[src/rtl/muldiv_unit.sv]
// Iterative multiply/divide unit holding HI/LO; shift-add multiply, restoring divide, STEP bits per cycle.
// Optional MULDIV_SIGNED_EN enables MULT/DIV (two's-complement); otherwise ops 001/011 are invalid.
module muldiv_unit #(
  parameter int unsigned WIDTH = 32,
  parameter int unsigned STEP  = 1
) (
  input  logic             clk,
  input  logic             rst_n,
  input  logic             start,
  input  logic [2:0]       op,
  input  logic [WIDTH-1:0] arg1,
  input  logic [WIDTH-1:0] arg2,
  input  logic             flush,
  output logic             busy,
  output logic             done,
  output logic             div_zero,
  output logic             err,
  output logic [WIDTH-1:0] hi,
  output logic [WIDTH-1:0] lo
);

  localparam int unsigned ITER = WIDTH / STEP;
  localparam int unsigned CW   = $clog2(ITER + 1);

  if (!((STEP == 1) || (STEP == 2) || (STEP == 4)) || ((WIDTH % STEP) != 0)) begin : g_param_check
    $error("muldiv_unit: STEP must be 1, 2 or 4 and divide WIDTH evenly");
  end

  typedef enum logic [2:0] {S_IDLE, S_MUL, S_DIV, S_FIX, S_DONE} state_t;

  state_t             state_q, state_d;
  logic [CW-1:0]      cnt_q, cnt_d;
  logic [2*WIDTH-1:0] acc_q, acc_d;
  logic [WIDTH-1:0]   opnd_q, opnd_d;
  logic [WIDTH-1:0]   hi_q, hi_d, lo_q, lo_d;
  logic               mt_done_q, mt_done_d;
  logic               dz_q, dz_d;
  logic               err_q, err_d;

  logic               op_mul, op_div, op_mthi, op_mtlo, accept;
  logic [WIDTH-1:0]   a_mag, b_mag;
  logic [2*WIDTH-1:0] fix_res, mul_step, div_step;

  assign op_mthi = (op == 3'b100);
  assign op_mtlo = (op == 3'b101);
  assign accept  = (state_q == S_IDLE) && start && !flush && (op_mul || op_div);

`ifdef MULDIV_SIGNED_EN
  logic a_neg, b_neg, op_signed;
  logic div_q, neg_lo_q, neg_hi_q;

  assign op_mul    = (op[2:1] == 2'b00);
  assign op_div    = (op[2:1] == 2'b01);
  assign op_signed = op[0] & ~op[2];
  assign a_neg     = op_signed & arg1[WIDTH-1];
  assign b_neg     = op_signed & arg2[WIDTH-1];
  assign a_mag     = a_neg ? -arg1 : arg1;
  assign b_mag     = b_neg ? -arg2 : arg2;

  // Iterations run on magnitudes; the signs needed by FIX are captured at accept.
  always_ff @(posedge clk or negedge rst_n) begin
    if (!rst_n) begin
      div_q    <= 1'b0;
      neg_lo_q <= 1'b0;
      neg_hi_q <= 1'b0;
    end else if (accept) begin
      div_q    <= op_div;
      neg_lo_q <= a_neg ^ b_neg;
      neg_hi_q <= a_neg & op_div;
    end
  end

  always_comb begin
    fix_res = acc_q;
    if (div_q) begin
      fix_res[WIDTH-1:0]       = neg_lo_q ? -acc_q[WIDTH-1:0] : acc_q[WIDTH-1:0];
      fix_res[2*WIDTH-1:WIDTH] = neg_hi_q ? -acc_q[2*WIDTH-1:WIDTH] : acc_q[2*WIDTH-1:WIDTH];
    end else if (neg_lo_q) begin
      fix_res = -acc_q;
    end
  end
`else
  assign op_mul  = (op == 3'b000);
  assign op_div  = (op == 3'b010);
  assign a_mag   = arg1;
  assign b_mag   = arg2;
  assign fix_res = acc_q;
`endif

  // Multiply: acc = {partial, multiplier}; add multiplicand on LSB, shift right.
  always_comb begin
    logic [WIDTH:0] sum;
    mul_step = acc_q;
    sum      = '0;
    for (int unsigned i = 0; i < STEP; i++) begin
      sum      = {1'b0, mul_step[2*WIDTH-1:WIDTH]} + (mul_step[0] ? {1'b0, opnd_q} : '0);
      mul_step = {sum, mul_step[WIDTH-1:1]};
    end
  end

  // Divide: acc = {remainder, dividend/quotient}; shift left, subtract if it fits.
  always_comb begin
    logic [WIDTH:0]   rs;
    logic [WIDTH-1:0] r, q;
    r  = acc_q[2*WIDTH-1:WIDTH];
    q  = acc_q[WIDTH-1:0];
    rs = '0;
    for (int unsigned i = 0; i < STEP; i++) begin
      rs = {r, q[WIDTH-1]};
      q  = {q[WIDTH-2:0], 1'b0};
      if (rs >= {1'b0, opnd_q}) begin
        rs   = rs - {1'b0, opnd_q};
        q[0] = 1'b1;
      end
      r = rs[WIDTH-1:0];
    end
    div_step = {r, q};
  end

  always_comb begin
    state_d   = state_q;
    cnt_d     = cnt_q;
    acc_d     = acc_q;
    opnd_d    = opnd_q;
    hi_d      = hi_q;
    lo_d      = lo_q;
    mt_done_d = 1'b0;
    dz_d      = 1'b0;
    err_d     = 1'b0;
    if (flush) begin
      state_d = S_IDLE;
      cnt_d   = '0;
    end else begin
      case (state_q)
        S_IDLE: begin
          if (start) begin
            if (op_mul) begin
              state_d = S_MUL;
              cnt_d   = '0;
              acc_d   = {{WIDTH{1'b0}}, b_mag};
              opnd_d  = a_mag;
            end else if (op_div) begin
              if (arg2 == '0) begin
                state_d = S_DONE;
                dz_d    = 1'b1;
              end else begin
                state_d = S_DIV;
                cnt_d   = '0;
                acc_d   = {{WIDTH{1'b0}}, a_mag};
                opnd_d  = b_mag;
              end
            end else if (op_mthi) begin
              hi_d      = arg1;
              mt_done_d = 1'b1;
            end else if (op_mtlo) begin
              lo_d      = arg1;
              mt_done_d = 1'b1;
            end else begin
              err_d = 1'b1;
            end
          end
        end
        S_MUL, S_DIV: begin
          acc_d = (state_q == S_MUL) ? mul_step : div_step;
          cnt_d = cnt_q + CW'(1);
          if (cnt_q == CW'(ITER - 1)) begin
            state_d = S_FIX;
            cnt_d   = '0;
          end
        end
        S_FIX: begin
          state_d      = S_DONE;
          {hi_d, lo_d} = fix_res;
        end
        S_DONE:  state_d = S_IDLE;
        default: state_d = S_IDLE;
      endcase
      if (start && (state_q != S_IDLE)) err_d = 1'b1;
    end
  end

  always_ff @(posedge clk or negedge rst_n) begin
    if (!rst_n) begin
      state_q   <= S_IDLE;
      cnt_q     <= '0;
      acc_q     <= '0;
      opnd_q    <= '0;
      hi_q      <= '0;
      lo_q      <= '0;
      mt_done_q <= 1'b0;
      dz_q      <= 1'b0;
      err_q     <= 1'b0;
    end else begin
      state_q   <= state_d;
      cnt_q     <= cnt_d;
      acc_q     <= acc_d;
      opnd_q    <= opnd_d;
      hi_q      <= hi_d;
      lo_q      <= lo_d;
      mt_done_q <= mt_done_d;
      dz_q      <= dz_d;
      err_q     <= err_d;
    end
  end

  assign busy     = (state_q != S_IDLE);
  assign done     = (state_q == S_DONE) || mt_done_q;
  assign div_zero = dz_q;
  assign err      = err_q;
  assign hi       = hi_q;
  assign lo       = lo_q;

endmodule

[config.mk]
export PLATFORM = asap7
export DESIGN_NAME = muldiv_unit
export DESIGN_NICKNAME = d
export VERILOG_FILES = /design/src/rtl/muldiv_unit.sv
export SDC_FILE = /design/constraint.sdc
export NUM_CORES = 1
export LEC_CHECK = 0
export BUFFER_PORTS_ARGS = -buffer_cell BUFx2_ASAP7_75t_R
export CORE_UTILIZATION = 62
export CORNER = WC
export CTS_CLUSTER_DIAMETER = 20
export DETAILED_ROUTE_END_ITERATION = 8
export PLACE_DENSITY = 0.86
export SLEW_MARGIN = 40
export SYNTH_ARGS = -nofsm -noshare
export SYNTH_HDL_FRONTEND = slang
export SYNTH_SLANG_ARGS = --single-unit
[constraint.sdc]
# times in ps, capacitances in fF
create_clock -name clk -period 1063 [get_ports clk]
set_clock_uncertainty 15 [all_clocks]
set_input_delay 53.15 -clock clk [delete_from_list [all_inputs] [get_ports clk]]
set_output_delay 53.15 -clock clk [all_outputs]
set_load 1 [all_outputs]
Word level (Yosys, flattened, before mapping). Cells that the tools add are included.

Bits in registers: 172. Input port bits: 71. Output and inout bits: 68. Word-level logic and storage cells: 110.

Add/sub/neg operators: 3. Order comparisons: 1. Equal/unequal tests: 21. Mux-type cells: 58. Bitwise gates (word level): 1. Reductions and logical operators: 17.

Operators with widths (number): two-way mux 32 bit (14); two-way mux 64 bit (5); one-hot mux 32 bit (2 select lines) (2); one-hot mux 64 bit (2 select lines) (1); two-way mux 6 bit (6); adder 32 x 32 -> 33 bit (1); >= comparator 33 x 32 -> 1 bit (1); logical NOT 32 bit (1); subtractor 32 bit (1); two-way mux 1 bit (22); two-way mux 3 bit (6); != test 2 bit (second input constant) (7); != test 3 bit (second input constant) (4); one-hot mux 6 bit (2 select lines) (1); AND reduction 5 bit (2); equality test 3 x 2 -> 1 bit (second input constant) (3); equality test 3 bit (second input constant) (3); one-hot mux 3 bit (3 select lines) (1); != test 4 bit (second input constant) (2); AND reduction 7 bit (1); adder 6 x 1 -> 6 bit (second input constant) (1); equality test 6 x 5 -> 1 bit (second input constant) (1); logical NOT 3 bit (2); AND reduction 6 bit (1); other kinds (9) (12).

Longest topological paths before layout. Gate-level depths: netlist (run 1).

Depth after elaboration: 9. Mapped depth: 18. Mapped depth without buffers: 12.

Worst setup path before layout (run 1). Ideal clock, no wire load.

Path type: register to register. Start point: register acc_q[0]. End point: register acc_q[55]. Arrival: 870.2 ps. Path slack: 164.0 ps. Stages on the path, launching flop included: 18. Path buffers: 5. Period minus slack after synthesis: 899.0 ps. Path through: DFFASRHQNx1 -> BUFx6f -> BUFx4f -> BUFx3 -> BUFx2 -> BUFx2 -> OR2x2 -> FAx1 -> INVx1 -> AO21x1 -> OA33x2 -> OA211x2 -> OA21x2 -> OA22x2 -> OA21x2 -> OA211x2 -> XNOR2x2 -> AO222x2.

Cells in the longest elaborated chain, start to end: 4.

Ends and longest elaborated chain: from (decl) (RTL line 33) `logic [2*WIDTH-1:0] acc_q, acc_d;`; from (signal assigned) (RTL line 186) `acc_q <= '0;`; from (signal assigned) (RTL line 196) `acc_q <= acc_d;`; two-way mux 32 bit (RTL line 96) `sum = {1'b0, mul_step[2*WIDTH-1:WIDTH]} + (mul_step[0] ? {1'b0, opnd_q} : '0);`; adder 32 x 32 -> 33 bit (RTL line 96); two-way mux 64 bit (RTL line 164) `acc_d = (state_q == S_MUL) ? mul_step : div_step;`; one-hot mux 64 bit (2 select lines) (RTL line 134) `case (state_q)`.

No other way between the ends. A chain may end at the register's enable or synchronous reset.

Final worst setup path (run 1).
Start point: register acc_q[32]. End point: register acc_q[55].

Cells in the longest elaborated chain, start to end: 4. Elaborated cells between the ends (all ways): 6. Those cells by class: add/sub (2); order compare (1); mux (3).

Ends and longest elaborated chain: subtractor 32 bit / >= comparator 33 x 32 -> 1 bit (equally long branches) (RTL line 112, 111); two-way mux 32 bit (RTL line 111) `if (rs >= {1'b0, opnd_q}) begin`; two-way mux 64 bit * (RTL line 164); one-hot mux 64 bit (2 select lines) * (RTL line 134).

Every way passes the cells marked *; elsewhere a longest branch is shown, timed or not.

==> flow_metrics.env, run 1 <==
export IMPL_clock_latency_ps=131
export IMPL_globalRouteOverflowTotal=0
export IMPL_remaining_drc_errors=0
export IMPL_yosys_most_used_dff="DFFASRHQNx1"
export IMPL_pin_count_of_the_biggest_net_entering_global_routing=102
export IMPL_cts_tree="done"
export IMPL_synthDistinctLibCells=48
export IMPL_final_layout_size_suffix_gt1_frac=0.436
export IMPL_detail_route_antenna_nets=0
export IMPL_synth_top_cells_by_count="DFFASRHQNx1, INVx1, AND2x2"
export IMPL_vias_per_cell=8.32
export IMPL_fmax_mhz=1240
export IMPL_worst_ir_drop_vdd_mv=2.06
export IMPL_wl_m2_um=1780
export IMPL_setup_fix_buffers_added_after_clock_tree_synthesis=0
export IMPL_m4_length_um=1050
export IMPL_slew_limit_headroom=0.405
export IMPL_yosys_warnings=1
export IMPL_critPathRequiredTime_ps=1167
export IMPL_wl_um=6050
export IMPL_hpwlAfterDp_um=4290
export IMPL_fp_dieArea_um2=455
export IMPL_leakage_uw=3.08
export IMPL_synth_top_area_cells="DFFASRHQNx1, OA211x2, AOI21x1, XNOR2x2, AND2x2"
export IMPL_yosysTopAreaCell="DFFASRHQNx1"
export IMPL_post_drt_wl_per_cell_um=2.60
export IMPL_worstMarginPinSlew_ps=190
export IMPL_criticalPathCategory="register to register"
export IMPL_synth_seq_area_share=0.281
export IMPL_pins_over_slew_limit=0
export IMPL_finish_net_count=2245
export IMPL_placeableCoreArea_um2=370
export IMPL_final_setup_tns_ps=0
export IMPL_postSynthRegisterBits=172
export IMPL_port_buffer_count=138
export IMPL_cts_made_buffers=17
export IMPL_drt_pass1_iterations=6
export IMPL_dr_total_vias=19400
export IMPL_start_kind="register"
export IMPL_final_min_clock_period_ps=803
export IMPL_syn_instance_count=1799
export IMPL_num_ports=139
export IMPL_cts_root_buf="BUFx4"
export IMPL_worst_slack_ps=260
export IMPL_htree_levels=4
export IMPL_drt_initial_drc_count=552
export IMPL_drv_max_cap_violation_count=0
export IMPL_worstHoldPathType="input pin to register"
export IMPL_groute_usage_overall=0.155
export IMPL_grt_setup_unrepaired="no"
export IMPL_cts_sinks=172
export IMPL_critical_path_max_fanout=7
export IMPL_yosys_area_top_type_share=0.281
export IMPL_final_period_utilization=0.756
export IMPL_whs_ps=8.98
export IMPL_pre_cts_setup_slack_ps=282
export IMPL_antenna_cells=0
export IMPL_area_growth_pct=13.9
export IMPL_grt_pass1_vias=17200
export IMPL_initial_utilization=0.627
export IMPL_grt_pass1_wl_um=9080
export IMPL_timing_final_hold_violations=0
export IMPL_filler_cell_count=1611
export IMPL_clockBufferDepth=2
export IMPL_final_cell_count_no_fill=2326
export IMPL_avgSynthCellArea_um2=0.129
export IMPL_status="complete, no violations"
export IMPL_worst_setup_hold_path_clk_slew_ps=28
export IMPL_r2r_setup_slack_ps=260
export IMPL_end_kind="register"
export IMPL_die_height_um=21.3
export IMPL_utilization=0.714
export IMPL_placementRows=71
export IMPL_critical_path_arrival_ps=908
export IMPL_powerDensity_nw_per_um2=4930
export IMPL_placed_cells=2134
export IMPL_setup_viol_count_final=0
export IMPL_dr_wl_m3_um=3040
export IMPL_synth_async_sr_flop_share=1.00
export IMPL_die_width_um=21.3
export IMPL_hold_bufs_at_cts=132
export IMPL_synth_area_um2=232
export IMPL_place_gp_congestion=0.660
## placed cells by master, fill, tap and decap left out, types with 14 or more instances in the layout
master and count:
TIEHIx1 172, DFFASRHQNx1 172, AND3x1 44, INVx1 171, BUFx2 284, XNOR2x1 23, AO221x1 25, XNOR2x2 104
OR3x1 27, OR2x2 21, BUFx10 18, AND2x2 168, AO21x1 145, OA21x2 33, MAJx2 30, AO32x1 22
OAI21x1 17, AO222x2 16, BUFx3 22, XOR2x2 27, NAND2x1 132, AOI21x1 143, AND4x1 19, OA211x2 155
NOR2x1 54, AO22x1 14
## cell type report
type,count,area [um2],share of cell area
Tap cell,142,4.14,0.0157
Inverter,174,7.70,0.0292
Timing Repair Buffer,331,27.7,0.105
Multi-Input combinational cell,1304,147,0.556
Tie cell,172,7.52,0.0285
Sequential cell,172,65.2,0.247
Clock inverter,9,0.758,0.00287
Clock buffer,22,4.07,0.0154
## final timing paths
kind,startpoint,cells after the start,to
min,arg2[15],5,opnd_q[15]
max,acc_q[32],12,acc_q[55]
min in group asynchronous,rst_n,5,acc_q[57]
max in group asynchronous,rst_n,7,acc_q[16]
min reg2reg,lo[25],1,lo[25]
max reg2reg,acc_q[32],12,acc_q[55]
## flip-flops by register name, indices dropped and copies added, names as in the netlist
signal,flops
err,1
opnd_q,32
hi,32
lo,32
acc_q,64
div_zero,1
mt_done_q,1
cnt_q,6
state_q,3
## worst max-delay path: stages, from the launching register on
cell	delay (ps)
DFFASRHQNx1	138
OR3x1	76
FAx1	58
INVx1	41
AO21x1	41
OA33x2	66
OA211x2	66
OA21x2	42
OA22x2	49
OA21x2	45
OA211x2	51
XNOR2x2	41
AO222x2	60
## kinds of logic (layout without fill, tap and decap cells)
group           Yosys count  after routing  synth area share
fa+ha+maj                32             32            0.0187
compound gates          619            619             0.312
buf+inv                 322            536            0.0851
xor+xnor                154            154             0.108
other cells               1            172          0.000189
simple gates            499            499             0.195
flops                   172            172             0.281
## metrics by stage
step                      total power (uW)  cell area [um2]
final                                 1300              264
after global routing                  1340              264
after CTS                             1270              260
after detailed placement              1130              245
after global placement                1110              243
after floorplan                       1030              239
## routing by layer
layer / share of wire / track usage
M6: 0 / 0
M5: 0.030 / 0.0343
M7: 0 / 0
M3: 0.50 / 0.321
M4: 0.17 / 0.0494
M2: 0.29 / 0.354
## power by group
group	internal (uW)	switching (uW)	total [uW]	leakage (uW)
Sequential	245	115	360	0.432
Clock	64.6	58.3	123	0.0943
Combinational	433	383	819	2.55
Note: power is estimated with default switching activity, not from simulation.
==> inputs of run 2 (changes only) <==
--- a/config.mk
+++ b/config.mk
@@ -6,11 +6,11 @@
 export NUM_CORES = 1
 export LEC_CHECK = 0
 export BUFFER_PORTS_ARGS = -buffer_cell BUFx2_ASAP7_75t_R
-export CORE_UTILIZATION = 62
+export CORE_UTILIZATION = 56
 export CORNER = WC
 export CTS_CLUSTER_DIAMETER = 20
 export DETAILED_ROUTE_END_ITERATION = 8
-export PLACE_DENSITY = 0.86
+export PLACE_DENSITY = 0.82
 export SLEW_MARGIN = 40
 export SYNTH_ARGS = -nofsm -noshare
 export SYNTH_HDL_FRONTEND = slang
==> constraint.sdc (replaced) <==
# times in ps, capacitances in fF
create_clock -name clk -period 665 [get_ports clk]
set_clock_uncertainty 15 [all_clocks]
set_input_delay 33.25 -clock clk [delete_from_list [all_inputs] [get_ports clk]]
set_output_delay 33.25 -clock clk [all_outputs]
set_load 1 [all_outputs]
==> run 2 against run 1 <==
The flow now finishes with violations (setup timing). Via count increased by 9.8%. Clock power up 68%. Combinational power rose by 94%. Total power grew 76%. Utilization down 1.3 points. Sequential share of layout area decreased by 2.1 points. Sequential cell count unchanged. Sequential power increased by 39%. Wire length rose by 12%. Die area up 9.7%. Register-to-register slack got worse by 310 ps.
==> flow_metrics.env, run 2 (synthesis gave the netlist of run 1 again) <==
export IMPL_powerDensity_nw_per_um2=7960
export IMPL_cts_tree="done"
export IMPL_vias_per_cell=8.15
export IMPL_whs_ps=7.90
export IMPL_rr_endpoint="acc_q[55]"
export IMPL_worst_setup_hold_path_clk_slew_ps=29
export IMPL_status="finished, violations left"
export IMPL_port_buffer_count=138
export IMPL_grt_pass1_wl_um=10000
export IMPL_pin_count_of_the_biggest_net_entering_global_routing=66
export IMPL_cts_made_buffers=17
export IMPL_critPathRequiredTime_ps=774
export IMPL_remaining_drc_errors=0
export IMPL_clockBufferDepth=2
export IMPL_placeableCoreArea_um2=411
export IMPL_detail_route_antenna_nets=0
export IMPL_initial_utilization=0.564
export IMPL_r2r_setup_slack_ps=-46
export IMPL_criticalPathCategory="register to register"
export IMPL_leakage_uw=3.53
export IMPL_finish_net_count=2520
export IMPL_grt_setup_unrepaired="yes"
export IMPL_wl_um=6770
export IMPL_end_kind="register"
export IMPL_clock_latency_ps=135
export IMPL_drv_max_cap_violation_count=0
export IMPL_place_gp_congestion=0.621
export IMPL_antenna_cells=0
export IMPL_worstMarginPinSlew_ps=192
export IMPL_number_of_flip_flops_under_the_largest_register_name=64
export IMPL_setup_viol_count_final=29
export IMPL_globalRouteOverflowTotal=0
export IMPL_groute_usage_overall=0.156
export IMPL_critical_path_arrival_ps=820
export IMPL_register_with_the_highest_flop_count="acc_q"
export IMPL_final_common_cell="BUFx2"
export IMPL_violations="setup timing"
export IMPL_worst_slack_ps=-45.7
export IMPL_fmax_mhz=1410
export IMPL_final_min_clock_period_ps=711
export IMPL_reg2reg_depth=12
export IMPL_timing_final_hold_violations=0
export IMPL_pins_over_slew_limit=0
export IMPL_worst_ir_drop_vdd_mv=3.37
export IMPL_layout_cells_most_common_list="BUFx2, DFFASRHQNx1, TIEHIx1, INVx1, OA211x2"
export IMPL_placementRows=75
export IMPL_postPlaceCellArea_um2=258
export IMPL_fp_dieArea_um2=499
export IMPL_cts_root_buf="BUFx4"
export IMPL_cts_sinks=172
export IMPL_drt_initial_drc_count=728
export IMPL_dr_total_vias=21300
export IMPL_start_kind="register"
export IMPL_critical_path_max_fanout=4
export IMPL_worstHoldPathType="input pin to asynchronous set/reset pin"
export IMPL_critical_path_cell_chain="OR3x1 > FAx1 > INVx1 > AO21x1 > OA33x2 > OA211x2 > OA21x2 > OA22x2 > OA21x2 > OA211x2 > XNOR2x2 > AO222x2"
export IMPL_timing_critical_path_slowest_stage_cell="DFFASRHQNx1"
export IMPL_slew_limit_headroom=0.398
export IMPL_reg2reg_from="acc_q[0]"
export IMPL_drt_pass1_iterations=4
export IMPL_post_drt_wl_per_cell_um=2.59
export IMPL_num_ports=139
export IMPL_final_design_area_no_fill_um2=288
export IMPL_die_height_um=22.3
export IMPL_area_growth_pct=24.4
export IMPL_htree_levels=4
export IMPL_final_layout_size_suffix_gt1_frac=0.508
export IMPL_filler_cell_count=1687
export IMPL_slowest_delay_ps=115
export IMPL_die_width_um=22.3
export IMPL_grt_pass1_vias=18700
export IMPL_hpwlAfterDp_um=4690
export IMPL_final_period_utilization=1.07
-- run 2: cell count changes in the layout (fill, tap and decap cells not counted), moves of 6 or more --
cell,change
INVx1,-6
AND2x4,+14
AND2x2,-14
BUFx6f,+18
BUFx3,+19
BUFx2,+236
-- run 2: critical path: cells and delay by family, from the launching register on --
family          cells  cell delay (ps)
flops               1              115
buf+inv             1               33
xor+xnor            1               41
simple gates        1               67
compound gates      8              385
fa+ha+maj           1               44
-- run 2: per-layer routing --
metal  vias up  routed length, um  GRT usage  part of all wire
M6           2                  2          0           0.00030
M3        2405               3400      0.326              0.50
M7           -                  3   0.000784           0.00044
M1        7355                  -          -                 -
M4         249               1250     0.0433              0.18
M5           4                215     0.0367             0.032
M2       11200               1890      0.355              0.28
-- run 2: area by class of cell --
type	count	area (um2)	share of cell area
multi-input cells	1304	149	0.516
clock buffers	22	4.13	0.0143
clock inverters	10	1.37	0.00475
well taps	150	4.37	0.0152
inverters	174	7.89	0.0273
tie cells	172	7.52	0.0261
flip-flops and latches	172	65.2	0.226
repair buffers	606	49.2	0.171
-- run 2: timing repair --
item | in CTS | in global routing
setup endpoints to repair | 31 | 32
pin swaps | 24 | 48
gates cloned | 2 | 2
hold buffers | 205 | 5
endpoints found under the hold margin | 216 | 13
setup buffers | 33 | 23
-- run 2: worst max path at each step --
stage / startpoint / end / slack [ps]
after CTS: acc_q[0] / acc_q[55] / -29
final: acc_q[0] / acc_q[55] / -46
after detailed placement: acc_q[0] / acc_q[61] / -39
after floorplan: acc_q[0] / acc_q[55] / -154
after global placement: acc_q[0] / acc_q[55] / -29
after global routing: acc_q[0] / acc_q[55] / -59
-- run 2: where the power goes --
part / switching [uW] / internal [uW]
clock network: 99.9 / 107
logic: 761 / 823
registers: 109 / 392
-- run 2: stage by stage --
step	power (uW)	std cells	utilization	TNS, ps	setup WS, ps
after detailed placement	1920	2302	0.627	-449	-38.8
after global routing	2350	2610	0.701	-839	-59.2
after global placement	1900	2300	0.625	-246	-29.5
final	2290	2610	0.701	-550	-45.7
after CTS	2200	2574	0.687	-222	-28.5
after floorplan	1650	1970	-	-1113	-154
